===== src/rtl/rrc_interp_fir_pkg.sv =====
// Shared definitions for the RRC polyphase interpolator: symbol codes,
// FSM encoding and width helpers used by the top level and the coefficient bank.
package rrc_interp_fir_pkg;

  typedef enum logic [1:0] {
    S_WAIT = 2'd0,
    S_MAC  = 2'd1,
    S_OUT  = 2'd2
  } state_t;

  localparam logic [1:0] SYM_POS  = 2'b01;
  localparam logic [1:0] SYM_NEG  = 2'b11;
  localparam logic [1:0] SYM_ZERO = 2'b00;

  // Index width that stays at least one bit wide for degenerate sizes.
  function automatic int safe_w(input int n);
    return (n > 1) ? $clog2(n) : 1;
  endfunction

  // Accumulator width: coefficient plus growth for TAPS_PER_PHASE terms plus sign.
  function automatic int acc_width(input int coeff_w, input int taps);
    return coeff_w + ((taps > 1) ? $clog2(taps) : 0) + 1;
  endfunction

endpackage


===== src/rtl/rrc_interp_fir_coef_bank.sv =====
// Runtime-writable coefficient register file, cleared by reset,
// with a gated write port and an asynchronous (combinational) read port.
module rrc_interp_fir_coef_bank
  import rrc_interp_fir_pkg::*;
#(
  parameter int NUM_TAPS    = 40,
  parameter int COEFF_WIDTH = 14,
  parameter int AW          = safe_w(NUM_TAPS)
) (
  input  logic                          clk,
  input  logic                          rst_n,
  input  logic                          i_we,
  input  logic [AW-1:0]                 i_waddr,
  input  logic signed [COEFF_WIDTH-1:0] i_wdata,
  input  logic [AW-1:0]                 i_raddr,
  output logic signed [COEFF_WIDTH-1:0] o_rdata
);

  logic signed [COEFF_WIDTH-1:0] r_coef [NUM_TAPS];

  always_ff @(posedge clk or negedge rst_n) begin
    if (!rst_n) begin
      for (int i = 0; i < NUM_TAPS; i++) r_coef[i] <= '0;
    end else if (i_we && (int'(i_waddr) < NUM_TAPS)) begin
      r_coef[i_waddr] <= i_wdata;
    end
  end

  assign o_rdata = (int'(i_raddr) < NUM_TAPS) ? r_coef[i_raddr] : '0;

endmodule


===== src/rtl/rrc_interp_fir.sv =====
// Multi-channel polyphase RRC interpolator: one 2-bit symbol per channel in,
// SPS scaled samples out, one tap per cycle through an add/subtract accumulator.
module rrc_interp_fir
  import rrc_interp_fir_pkg::*;
#(
  parameter int NUM_CH         = 2,
  parameter int SPS            = 10,
  parameter int TAPS_PER_PHASE = 4,
  parameter int COEFF_WIDTH    = 14,
  parameter int OUTPUT_WIDTH   = 16,
  parameter int OUT_SHIFT      = 0,
  localparam int NUM_TAPS      = SPS * TAPS_PER_PHASE,
  localparam int AW            = safe_w(NUM_TAPS),
  localparam int PW            = safe_w(SPS)
) (
  input  logic                           clk,
  input  logic                           rst_n,
  input  logic                           in_valid,
  output logic                           in_ready,
  input  logic [2*NUM_CH-1:0]            in_sym,
  output logic                           out_valid,
  input  logic                           out_ready,
  output logic [OUTPUT_WIDTH*NUM_CH-1:0] out_data,
  output logic [PW-1:0]                  out_phase,
  input  logic                           coef_we,
  input  logic [AW-1:0]                  coef_addr,
  input  logic [COEFF_WIDTH-1:0]         coef_data
);

  localparam int     KW      = safe_w(TAPS_PER_PHASE);
  localparam int     ACC_W   = acc_width(COEFF_WIDTH, TAPS_PER_PHASE);
  localparam longint RND     = (longint'(1) << OUT_SHIFT) >> 1;
  localparam longint SAT_MAX = (longint'(1) << (OUTPUT_WIDTH - 1)) - 1;
  localparam longint SAT_MIN = -SAT_MAX - 1;

  function automatic longint f_round(input logic signed [ACC_W-1:0] acc);
    return (longint'(acc) + RND) >>> OUT_SHIFT;
  endfunction

  // Clamping never triggers when OUTPUT_WIDTH covers the accumulator, which
  // makes this a plain sign extension in that case.
  function automatic logic signed [OUTPUT_WIDTH-1:0] f_sat(input longint v);
    longint c;
    c = v;
    if (c > SAT_MAX) c = SAT_MAX;
    else if (c < SAT_MIN) c = SAT_MIN;
    return OUTPUT_WIDTH'(c);
  endfunction

  state_t                        r_state, w_state_nxt;
  logic [PW-1:0]                 r_phase;
  logic [KW-1:0]                 r_k;
  logic [1:0]                    r_dly [NUM_CH][TAPS_PER_PHASE];
  logic signed [ACC_W-1:0]       r_acc [NUM_CH];
  logic signed [ACC_W-1:0]       w_acc_nxt [NUM_CH];
  logic [OUTPUT_WIDTH*NUM_CH-1:0] r_out_data;
  logic [PW-1:0]                 r_out_phase;
  logic [AW-1:0]                 w_raddr;
  logic signed [COEFF_WIDTH-1:0] w_coef;
  logic                          w_coef_we;
  logic                          w_last_tap;
  logic                          w_last_phase;

  assign in_ready     = (r_state == S_WAIT);
  assign out_valid    = (r_state == S_OUT);
  assign out_data     = r_out_data;
  assign out_phase    = r_out_phase;
  assign w_last_tap   = (r_k == KW'(TAPS_PER_PHASE - 1));
  assign w_last_phase = (r_phase == PW'(SPS - 1));
  // A write on the same edge as a symbol accept would race the MAC start, so it is dropped.
  assign w_coef_we    = coef_we && in_ready && !in_valid;
  assign w_raddr      = AW'(int'(r_phase) + int'(r_k) * SPS);

  rrc_interp_fir_coef_bank #(
    .NUM_TAPS    (NUM_TAPS),
    .COEFF_WIDTH (COEFF_WIDTH),
    .AW          (AW)
  ) u_coef_bank (
    .clk     (clk),
    .rst_n   (rst_n),
    .i_we    (w_coef_we),
    .i_waddr (coef_addr),
    .i_wdata (coef_data),
    .i_raddr (w_raddr),
    .o_rdata (w_coef)
  );

  always_comb begin
    w_state_nxt = r_state;
    case (r_state)
      S_WAIT:  if (in_valid) w_state_nxt = S_MAC;
      S_MAC:   if (w_last_tap) w_state_nxt = S_OUT;
      S_OUT:   if (out_ready) w_state_nxt = w_last_phase ? S_WAIT : S_MAC;
      default: w_state_nxt = S_WAIT;
    endcase
  end

  // Multiply by +1/-1/0 reduces to add, subtract or hold; code 10 is illegal and treated as zero.
  always_comb begin
    for (int c = 0; c < NUM_CH; c++) begin
      w_acc_nxt[c] = r_acc[c];
      case (r_dly[c][r_k])
        SYM_POS:  w_acc_nxt[c] = r_acc[c] + ACC_W'(w_coef);
        SYM_NEG:  w_acc_nxt[c] = r_acc[c] - ACC_W'(w_coef);
        SYM_ZERO: w_acc_nxt[c] = r_acc[c];
        default:  w_acc_nxt[c] = r_acc[c];
      endcase
    end
  end

  always_ff @(posedge clk or negedge rst_n) begin
    if (!rst_n) begin
      r_state     <= S_WAIT;
      r_phase     <= '0;
      r_k         <= '0;
      r_out_data  <= '0;
      r_out_phase <= '0;
      for (int c = 0; c < NUM_CH; c++) begin
        r_acc[c] <= '0;
        for (int k = 0; k < TAPS_PER_PHASE; k++) r_dly[c][k] <= 2'b00;
      end
    end else begin
      r_state <= w_state_nxt;
      case (r_state)
        S_WAIT: begin
          if (in_valid) begin
            r_phase <= '0;
            r_k     <= '0;
            for (int c = 0; c < NUM_CH; c++) begin
              r_acc[c]    <= '0;
              r_dly[c][0] <= in_sym[2*c +: 2];
              for (int k = 1; k < TAPS_PER_PHASE; k++) r_dly[c][k] <= r_dly[c][k-1];
            end
          end
        end
        S_MAC: begin
          r_k <= r_k + KW'(1);
          for (int c = 0; c < NUM_CH; c++) r_acc[c] <= w_acc_nxt[c];
          if (w_last_tap) begin
            r_out_phase <= r_phase;
            for (int c = 0; c < NUM_CH; c++)
              r_out_data[c*OUTPUT_WIDTH +: OUTPUT_WIDTH] <= f_sat(f_round(w_acc_nxt[c]));
          end
        end
        S_OUT: begin
          if (out_ready && !w_last_phase) begin
            r_phase <= r_phase + PW'(1);
            r_k     <= '0;
            for (int c = 0; c < NUM_CH; c++) r_acc[c] <= '0;
          end
        end
        default: ;
      endcase
    end
  end

endmodule


===== config.mk =====
export PLATFORM = ihp-sg13g2
export DESIGN_NAME = rrc_interp_fir
export DESIGN_NICKNAME = d
export VERILOG_FILES = /design/src/rtl/rrc_interp_fir_pkg.sv /design/src/rtl/rrc_interp_fir_coef_bank.sv /design/src/rtl/rrc_interp_fir.sv
export SDC_FILE = /design/constraint.sdc
export NUM_CORES = 1
export LEC_CHECK = 0
export BUFFER_PORTS_ARGS = -buffer_cell sg13g2_buf_4
export CAP_MARGIN = 20
export CELL_PAD_IN_SITES_DETAIL_PLACEMENT = 0
export CELL_PAD_IN_SITES_GLOBAL_PLACEMENT = 2
export CORE_ASPECT_RATIO = 2
export CORE_UTILIZATION = 42
export DETAILED_ROUTE_END_ITERATION = 10
export PLACE_DENSITY_LB_ADDON = 0.1
export SLEW_MARGIN = 20
export SYNTH_ARGS = -nofsm -noshare
export SYNTH_HDL_FRONTEND = slang
export SYNTH_HIERARCHICAL = 1
export SYNTH_SLANG_ARGS = --single-unit
export TNS_END_PERCENT = 30

===== constraint.sdc =====
create_clock -name clk -period 3.85 [get_ports clk]
set_input_delay 0.77 -clock clk [delete_from_list [all_inputs] [get_ports clk]]
set_output_delay 0.77 -clock clk [all_outputs]
set_load 0.01 [all_outputs]

==> run metrics, run 1 <==
outcome=finished, violations left; violated checks=fanout limit, setup timing; Initial Util=42.2%; Seq/Total Area, Yosys=50.5%; CTS max path bufs=3; fillers=8353; post-DP HPWL=120000 um; # DRC=0; post-route ant nets=0; Post-Syn Area=0.0635 mm^2; share of cells above drive strength 1=15.7%; worst skew pair latency=roughly 0.36 ns; CTS Hold Bufs=0; Max Cap Viol=0; initial antenna violation count=2; die width=310 um; Crit Path Class=flip-flop to flip-flop; I/O pin total=67; slowest cell on the critical path=mux4_1; I/O Buffers=66; final setup vio count=~50; wire length per cell=42.7 um; number of register bits inferred by synthesis=654; CTS tree=built; area occupied by multi-input gates=between 0.02 and 0.03 mm^2; CP endpoint kind=flip-flop; FF/Latch Area=0.0320 mm^2; row count=145; DR WL Metal3=50700 um; clock root buffer=buf_16; largest net degree at the start of global routing=17; Crit path required time=4.08 ns; Core Area=~0.15 mm^2; Synth Warn #=4; Worst Max-Slew Pin Slew=0.692 ns; Chip Height=585 um; worst-path maximum fanout=8; GRT overflow=0; Worst slew margin=72.4%; drt initial violations=1568; Yosys cell types=39; most common cell after layout, fill and taps aside=mux2_1; Setup crit start kind=flip-flop; Syn Area/Cell=21.9 um^2; DR vias/cell=6.97; GP Congestion=0.482; clock skew=0.0251 ns; Place WS=-1.05 ns; Total GRT Usage=10.7%; most frequent cells in the layout=mux2_1 (739), dfrbpq_1 (651), buf_1 (544), nor2_1 (177), o21ai_1 (172); final worst setup slack=-0.847 ns; Crit path top cell by count=a221oi_1; Placed Area=0.0667 mm^2; post-route design area=0.0730 mm^2; peak supply drop=0.0155 V; Final Cycle Share=122%; pins over their fanout limit=1; vias in the first global route=25.2k; drt first pass iters=5; final hold viol count=0; first-pass GRT wire length=216000 um; fin crit period=about 4.7 ns; Leak=5360 nW; Hold Path Class=flip-flop to flip-flop; Metal4 wire length=about 5600 um; area grow syn2layout=15.1%; WL Metal2=95000 um; PwrDens=between 400 and 500 mW/mm^2; post-synth net total=2921; clock sinks=654; DR vias=between 20k and 25k; CP max stage delay=0.23 ns; n_taps=0; nets=3560; DRT Wirelength=151000 um; top_reg_cell synth=dfrbpq_1; achievable frequency=213 MHz; RSZ-0062 raised after global routing=yes; total CTS buffers=99; H-tree levels=4; Worst Path Arrival=4.93 ns; Pins Over Slew Limit=0; total die area=between 0.15 and 0.2 mm^2; clock slew at reported path FFs=roughly 0.030 ns; Syn Inst Count=2892
registers in the layout (all words and copies together) (netlist names):
name and cells:
out_data 32, out_phase 4, r_acc 34, r_dly 16
r_k 2, r_phase 4, r_state 2, u_coef_bank/r_coef 560
cells by family after synthesis:
family / synth area share (%)
buf+inv: 8.01
flops: 50.5
xor+xnor: 2.04
simple gates: 8.56
compound gates: 5.47
mux: 25.4
path summary, 6_finish.rpt:
| kind | startpoint | endpoint | slack (ns) | cells after the start |
|---|---|---|---|---|
| max in group asynchronous | rst_n | u_coef_bank/r_coef[62]$_DFFE_PN0P_ | 2.05 | 6 |
| min in group asynchronous | rst_n | u_coef_bank/r_coef[517]$_DFFE_PN0P_ | 0.79 | 2 |
| hold reg to reg | out_phase[0]$_DFFE_PN0P_ | out_phase[0]$_DFFE_PN0P_ | 0.28 | 2 |
| setup / recovery | r_phase[2]$_DFFE_PN0P_ | out_data[4]$_DFFE_PN0P_ | -0.85 | 35 |
| setup reg to reg | r_phase[2]$_DFFE_PN0P_ | out_data[4]$_DFFE_PN0P_ | -0.85 | 35 |
| hold / removal | out_phase[0]$_DFFE_PN0P_ | out_phase[0]$_DFFE_PN0P_ | 0.28 | 2 |
synth_stat cells (11+ instances only):
| cell | count | area, um^2 |
|---|---|---|
| or4_1 | 11 | 160 |
| or2_1 | 19 | 172 |
| a21o_1 | 24 | 305 |
| xor2_1 | 14 | 203 |
| o21ai_1 | 172 | 1560 |
| nor2_1 | 185 | 1340 |
| buf_4 | 73 | 1060 |
| and3_1 | 11 | 140 |
| nand4_1 | 11 | 120 |
| nor4_2 | 12 | 261 |
| inv_1 | 68 | 370 |
| buf_1 | 132 | 958 |
| nor2_2 | 36 | 392 |
| nor2b_1 | 22 | 200 |
| a22oi_1 | 40 | 434 |
| nand3_1 | 20 | 181 |
| buf_8 | 90 | 2120 |
| mux2_1 | 740 | 13400 |
| mux4_1 | 71 | 2710 |
| nor4_1 | 44 | 479 |
| xnor2_1 | 75 | 1090 |
| dfrbpq_1 | 654 | 32000 |
| nand2b_1 | 34 | 308 |
| a21oi_1 | 78 | 708 |
| buf_2 | 23 | 209 |
| a221oi_1 | 29 | 421 |
| nand2_1 | 101 | 733 |
| nor3_1 | 34 | 308 |
| and2_1 | 28 | 254 |
report_power, final:
part | total (mW) | switching [mW] | internal [mW]
Clock | 6.43 | 2.17 | 4.26
Combinational | 14.9 | 7.54 | 7.41
Sequential | 10.8 | 0.389 | 10.5
critical path, delay by kind of cell (launching register included):
family / cells / cell delay, ns
mux: 1 / 0.23
compound gates: 10 / 1.34
simple gates: 8 / 0.91
xor+xnor: 3 / 0.50
flops: 1 / 0.22
buf+inv: 13 / 1.38
final cells by class:
class	count	share of cell area, %
diodes	1	0.00746
clock buffers	113	7.02
clock inverters	1	0.00994
inverters	68	0.514
multi-input cells	1844	36.5
flip-flops and latches	654	43.9
repair buffers	864	12.1
per-layer routing:
layer   part of all wire [%]  global-route usage [%]  vias up
Metal5                     0                       0        -
Metal4                   3.7                   0.573        0
Metal3                    34                    12.7      543
Metal2                    63                    31.6    12087
Metal1                     -                       -    12071
what timing repair did:
action / in CTS / in global routing
setup buffers: 60 / 34
setup endpoints to repair: 56 / 58
resized for setup: 43 / 64
cloned: 0 / 0
pin swaps: 47 / 85
hold endpoints to repair: 0 / 0
stage by stage:
stage               hold slack [ns]  power (mW)  cells  utilization (%)  TNS [ns]
floorplan                     0.273        19.7   2892                -    -0.458
global placement              0.276        24.8   3357             44.4    -41.06
detailed placement            0.279        24.9   3357             44.4    -44.53
CTS                           0.287        31.8   3530             48.2    -29.20
global route                  0.241        33.8   3544             48.5    -48.98
finish                        0.282        32.2   3545             48.5    -31.84
(Power assumes the default switching activity.)
==> run 2, diff against run 1 <==
--- a/config.mk
+++ b/config.mk
@@ -10,7 +10,7 @@
 export CELL_PAD_IN_SITES_DETAIL_PLACEMENT = 0
 export CELL_PAD_IN_SITES_GLOBAL_PLACEMENT = 2
 export CORE_ASPECT_RATIO = 2
-export CORE_UTILIZATION = 42
+export CORE_UTILIZATION = 46
 export DETAILED_ROUTE_END_ITERATION = 10
 export PLACE_DENSITY_LB_ADDON = 0.1
 export SLEW_MARGIN = 20
==> constraint.sdc (replaced) <==
create_clock -name clk -period 5.4 [get_ports clk]
set_input_delay 1.08 -clock clk [delete_from_list [all_inputs] [get_ports clk]]
set_output_delay 1.08 -clock clk [all_outputs]
set_load 0.01 [all_outputs]
==> run 2 against run 1 <==
Net effect:
- the flow finishes with violations (fanout limit)
- worst setup slack gained 1.3 ns
- fmax shrank 5.9%
- sequential power shrank 28%
- combinational power shrank 44%
- clock power shrank 29%
- largest cell class unchanged
==> run metrics, run 2 (synthesized netlist as in run 1, its figures left out) <==
outcome=finished, violations left; violated checks=fanout limit; total CTS buffers=99 (unchanged); largest net degree at the start of global routing=17 (unchanged); Leak=4730 nW (-12%); ant diodes=0 (-1); drt first pass iters=5 (unchanged); I/O Buffers=66 (unchanged); post-DP HPWL=109000 um (-9.0%); hold_ws=0.283 ns (+0.000895 ns); post-route ant nets=0 (unchanged); setup_tns=0 ns (+31.84 ns); most common cell after layout, fill and taps aside=mux2_1; clock sinks=654 (unchanged); achievable frequency=200 MHz (-5.9%); WL Metal2=84900 um (-11%); Crit path top cell by count=a221oi_1; final hold viol count=0 (unchanged); total die area=0.167 mm^2 (-8.0%); Setup crit start kind=flip-flop; RSZ-0062 raised after global routing=no; row count=138 (-4.8%); nets=3228 (-9.3%); # DRC=0 (unchanged); area grow syn2layout=8.06%; Max Cap Viol=0 (unchanged); Total GRT Usage=10.7% (about the same); n_taps=0 (unchanged); Metal4 wire length=5860 um (+4.1%); clock slew at reported path FFs=0.02 ns (about the same); peak supply drop=0.00608 V (-61%); fin crit period=4.99 ns (+0.293 ns); Final Cycle Share=92.4% (-30 points); I/O pin total=67 (unchanged); GP Congestion=0.465 (-3.5%); DR vias=23.4k (-5.1%); DR WL Metal3=47400 um (-6.6%); final setup vio count=0 (-100%); wire length per cell=43.0 um (+0.74%); Worst slew margin=69.9% (-2.5 points); drt initial violations=1433 (-8.6%); H-tree levels=4 (unchanged); Chip Height=560 um (-4.2%); worst-path maximum fanout=8 (unchanged); PwrDens=300 mW/mm^2 (-32%); share of cells above drive strength 1=10.1% (-5.6 points); max reg flops=560 (unchanged); Pins Over Slew Limit=0 (unchanged); Crit Path Class=flip-flop to flip-flop; Core Area=0.137 mm^2 (-9.2%); DR vias/cell=7.30 (+4.7%); first-pass GRT wire length=200000 um (-7.6%); CP max stage delay=0.33 ns (+0.10 ns); Top reg by flops=u_coef_bank/r_coef; vias in the first global route=23.9k (-5.2%); worst skew pair latency=0.35 ns (about the same); CTS tree=built; Hold Path Class=flip-flop to flip-flop; Worst Path Arrival=5.23 ns (+0.30 ns); Worst Max-Slew Pin Slew=0.755 ns (+0.0634 ns); slowest cell on the critical path=mux4_1; CP endpoint kind=flip-flop; clock root buffer=buf_16; Initial Util=46.4% (+4.2 points); Placed Area=0.0632 mm^2 (-5.4%); DRT Wirelength=138000 um (-8.7%); pins over their fanout limit=1 (unchanged); post-route design area=0.0686 mm^2 (-6.1%); die width=298 um (-3.9%); GRT overflow=0 (unchanged); most frequent cells in the layout=mux2_1 (740), dfrbpq_1 (654), buf_1 (403), nor2_1 (185), o21ai_1 (172); Crit path required time=5.64 ns (+1.56 ns); CTS max path bufs=3 (unchanged); CTS Hold Bufs=0 (unchanged); clock skew=0.0183 ns (-0.00675 ns); initial antenna violation count=1 (-1)
run 2: cell types whose count changed in the layout (fill, tap and decap cells not counted), sizes merged:
cell and change:
buf -332, antennanp -1
run 2: worst paths after layout:
kind	startpoint	endpoint	slack, ns	depth (start not counted)
max in group asynchronous	rst_n	r_acc[2]$_DFFE_PN0P_	3.00	6
setup / recovery	r_k[0]$_DFFE_PN0P_	out_data[8]$_DFFE_PN0P_	0.41	31
hold reg to reg	out_phase[0]$_DFFE_PN0P_	out_phase[0]$_DFFE_PN0P_	0.28	2
hold / removal	out_phase[0]$_DFFE_PN0P_	out_phase[0]$_DFFE_PN0P_	0.28	2
setup reg to reg	r_k[0]$_DFFE_PN0P_	out_data[8]$_DFFE_PN0P_	0.41	31
min in group asynchronous	rst_n	u_coef_bank/r_coef[424]$_DFFE_PN0P_	1.09	2
run 2: per-stage QoR:
step	instances	setup slack, ns	power [mW]	util (%)
6_report	3212	0.409	20.6	50.2
3_3_place_gp	3079	0.140	15.9	46.2
3_5_place_dp	3079	0.0450	16.0	46.2
4_1_cts	3193	0.0225	20.5	50.0
2_1_floorplan	2892	1.35	14.0	-
5_1_grt	3212	0.0122	21.6	50.2
run 2: layout make-up:
class                      count  area, um^2
fill                        7367       68100
clock buffer                 113        5130
timing repair buffer         532        4620
sequential                   654       32000
inverter                      68         370
clock inverter                 1        7.26
multi-input combinational   1844       26400
run 2: what timing repair did:
| action | in CTS | in global routing |
|---|---|---|
| setup buffers | 0 | 19 |
| setup endpoints to repair | 0 | 37 |
| gates resized for setup | 0 | 19 |
run 2: worst max-delay path: cells and delay by family (launching register included):
family | cells | cell delay (ns)
flops | 1 | 0.23
xor+xnor | 2 | 0.22
buf+inv | 10 | 1.41
mux | 1 | 0.33
simple gates | 7 | 1.08
compound gates | 11 | 1.57
run 2: per-layer routing:
| layer | global-route usage (%) | part of all wire (%) |
|---|---|---|
| Metal5 | 0 | 0.0058 |
| Metal4 | 0.737 | 4.2 |
| Metal2 | 31.2 | 61 |
| Metal3 | 13.0 | 34 |
run 2: power by group:
part,switching (mW),internal [mW]
Sequential,0.284,7.45
Combinational,4.67,3.61
Clock,1.52,3.03
Total,6.48,14.1
==> run 3, diff against run 2 <==
--- a/config.mk
+++ b/config.mk
@@ -10,7 +10,8 @@
 export CELL_PAD_IN_SITES_DETAIL_PLACEMENT = 0
 export CELL_PAD_IN_SITES_GLOBAL_PLACEMENT = 2
 export CORE_ASPECT_RATIO = 2
-export CORE_UTILIZATION = 46
+export CORE_UTILIZATION = 47
+export CTS_BUF_LIST = sg13g2_buf_4 sg13g2_buf_8
 export DETAILED_ROUTE_END_ITERATION = 10
 export PLACE_DENSITY_LB_ADDON = 0.1
 export SLEW_MARGIN = 20
==> run 3 against run 2 <==
Net effect:
- the flow still finishes with violations (fanout limit)
- die area down 1.9%
- worst hold slack gained 0.0015 ns
- critical path depth increased by 1
- clock skew increased by 0.0023 ns
- count of clock-buffer cells in the layout rose by 1
- register-to-register slack barely moved
- sequential share of layout area up 1.7 points
- final cell count is 0.31% higher
- first-iteration DRC count is 1.6% lower
- core utilization shrank 0.85 points
- critical path type unchanged
- critical endpoint is now out_data[14]$_DFFE_PN0P_
==> run metrics, run 3 (synthesized netlist as in run 1, its figures left out) <==
outcome=finished, violations left; violated checks=fanout limit; total CTS buffers=100 (+1.0%); GRT overflow=0 (unchanged); Pins Over Slew Limit=0 (unchanged); Buf/Inv on CP=10 (unchanged); largest net degree at the start of global routing=17 (unchanged); Internal=12.6 mW (-11%); Crit path top cell by count=buf_1; area grow syn2layout=4.30%; DR vias/cell=7.28 (-0.27%); CP endpoint=out_data[14]$_DFFE_PN0P_; Comb power frac=44.0% (+3.7 points); drt initial violations=1410 (-1.6%); DRT Wirelength=135000 um (-2.3%); clock share of power=15.0% (-7.1 points); CP endpoint kind=flip-flop; Crit path required time=5.67 ns (+0.03 ns); achievable frequency=201 MHz (+0.24%); CTS Hold Bufs=0 (unchanged); Total GRT Usage=10.6% (-0.094 points); Reg power frac=41.0% (+3.4 points); internal reg-to-reg setup slack=0.42 ns (about the same); GP Congestion=0.463 (-0.60%); Worst slew margin=73.9% (+4.0 points); vias in the first global route=23.9k (-0.21%); Crit Path Class=flip-flop to flip-flop; most frequent cells in the layout=mux2_1 (740), dfrbpq_1 (654), buf_1 (409), nor2_1 (182), o21ai_1 (172); Worst Path Arrival=5.25 ns (+0.02 ns); Setup crit start kind=flip-flop; final setup vio count=0 (unchanged); H-tree levels=4 (unchanged); slowest cell on the critical path=dfrbpq_1; row count=137 (-0.72%); reg-to-reg startpoint=r_k[0]$_DFFE_PN0P_; CTS tree=built; hold_ws=0.284 ns (+0.00151 ns); Metal4 wire length=6880 um (+17%); clock sinks=654 (unchanged); kind of cell adding the most delay to the critical path=buffers and inverters; nets=3237 (+0.28%); post-route ant nets=0 (unchanged); ant diodes=0 (unchanged); setup_tns=0 ns (unchanged); share of cells above drive strength 1=10.3% (+0.15 points); Worst R2R Path Depth=32 (+3.2%); fillers=7315 (-0.71%); Leak=4650 nW (-1.6%); initial antenna violation count=0 (-1); I/O Buffers=66 (unchanged); CTS max path bufs=3 (unchanged); clock skew=0.0206 ns (+0.00228 ns); Final Util=49.3% (-0.85 points); wire length per cell=41.9 um (-2.6%); Final Cycle Share=92.2% (-0.22 points); most common cell after layout, fill and taps aside=mux2_1; Chip Height=555 um (-1.0%); total die area=0.164 mm^2 (-1.9%); clock root buffer=buf_8; peak supply drop=0.00497 V (-18%); I/O pin total=67 (unchanged); first-pass GRT wire length=197000 um (-1.7%); n_taps=0 (unchanged); worst skew pair latency=0.40 ns (+0.05 ns); WL Metal2=82200 um (-3.2%); Worst Max-Slew Pin Slew=0.654 ns (-0.101 ns); Hold Path Class=flip-flop to flip-flop; Top reg by flops=u_coef_bank/r_coef; worst reg2reg endpoint=out_data[14]$_DFFE_PN0P_; DR WL Metal3=45800 um (-3.2%); total power draw=18.8 mW (-8.6%); Max Cap Viol=0 (unchanged); DR vias=23.4k (+0.043%); worst-path maximum fanout=8 (unchanged); post-DP HPWL=107000 um (-1.8%); drt first pass iters=5 (unchanged); pins over their fanout limit=1 (unchanged); fin crit period=4.98 ns (-0.0121 ns); die width=295 um (-0.94%); PwrDens=284 mW/mm^2 (-5.3%); final hold viol count=0 (unchanged); Core Area=0.134 mm^2 (-1.8%); Net Switching=6.21 mW (-4.1%); Worst path depth=32 (+3.2%); max reg flops=560 (unchanged); CP max stage delay=0.24 ns (-0.09 ns); clock slew at reported path FFs=0.03 ns (about the same); Sw Ratio=33.0% (+1.6 points); # DRC=0 (unchanged); Worst setup startpoint=r_k[0]$_DFFE_PN0P_; Initial Util=47.3% (+0.86 points)
run 3: changes by cell type in the layout (fill, tap and decap cells not counted), moves of 3 or more:
cell and delta:
buf_4 -5, buf_2 +10, buf_1 +6, nor2_1 -3
nor4_2 +5, nor2_2 +3, buf_8 +111, nor4_1 -5
buf_16 -113
run 3: worst min path at each step:
stage / startpoint / endpoint / slack (ns) / cells after the start
6_report: out_data[29]$_DFFE_PN0P_ / out_data[29]$_DFFE_PN0P_ / 0.28 / 2
5_1_grt: out_data[15]$_DFFE_PN0P_ / out_data[15]$_DFFE_PN0P_ / 0.30 / 2
4_1_cts: out_data[19]$_DFFE_PN0P_ / out_data[19]$_DFFE_PN0P_ / 0.29 / 2
3_5_place_dp: out_data[23]$_DFFE_PN0P_ / out_data[23]$_DFFE_PN0P_ / 0.28 / 2
3_3_place_gp: out_data[21]$_DFFE_PN0P_ / out_data[21]$_DFFE_PN0P_ / 0.28 / 2
2_1_floorplan: r_acc[16]$_DFFE_PN0P_ / r_acc[16]$_DFFE_PN0P_ / 0.27 / 2
run 3: worst reg2reg max path, delay by kind of cell (launching register included):
kind,cells,stage delay [ns]
AO/OA/AOI/OAI,9,1.27
flip-flops,1,0.24
AND/OR/NAND/NOR,11,1.51
buffers and inverters,10,1.53
XOR/XNOR,2,0.31
run 3: timing repair:
item / in CTS / in global routing
setup buffers: 0 / 40
gates resized for setup: 1 / 25
setup endpoints to repair: 14 / 36
gates cloned: 0 / 0
hold endpoints to repair: 0 / 0
pin swaps: 1 / 22
run 3: power groups by stage:
stage,Sequential (mW),Combinational [mW],Clock [mW]
after floorplan,7.67,6.38,0
after global placement,7.77,7.97,0
after detailed placement,7.79,8.01,0
after CTS,7.73,8.04,2.85
after global routing,7.77,9.03,3.02
final,7.72,8.28,2.82
run 3: final cells by class:
class | instances | area (um^2) | share of cell area, %
Clock buffer | 114 | 2690 | 4.06
Multi-Input combinational cell | 1844 | 26500 | 40.0
Clock inverter | 2 | 23.6 | 0.0356
Sequential cell | 654 | 32000 | 48.4
Inverter | 68 | 370 | 0.559
Timing Repair Buffer | 540 | 4610 | 6.96
run 3: metrics by stage:
step,setup slack (ns),instance area [um^2],std cells
floorplan,1.35,63500,2892
finish,0.421,66200,3222
global placement,0.0342,63000,3066
CTS,0.0104,65700,3182
detailed placement,-0.0920,63000,3066
global route,-0.0605,66200,3222
run 3: per-layer routing:
metal,global-route usage [%],part of all wire (%),up-vias
Metal5,0,0.0089,-
Metal4,1.09,5.1,6
Metal3,12.9,34,603
Metal2,30.1,61,11406
Metal1,-,-,11427
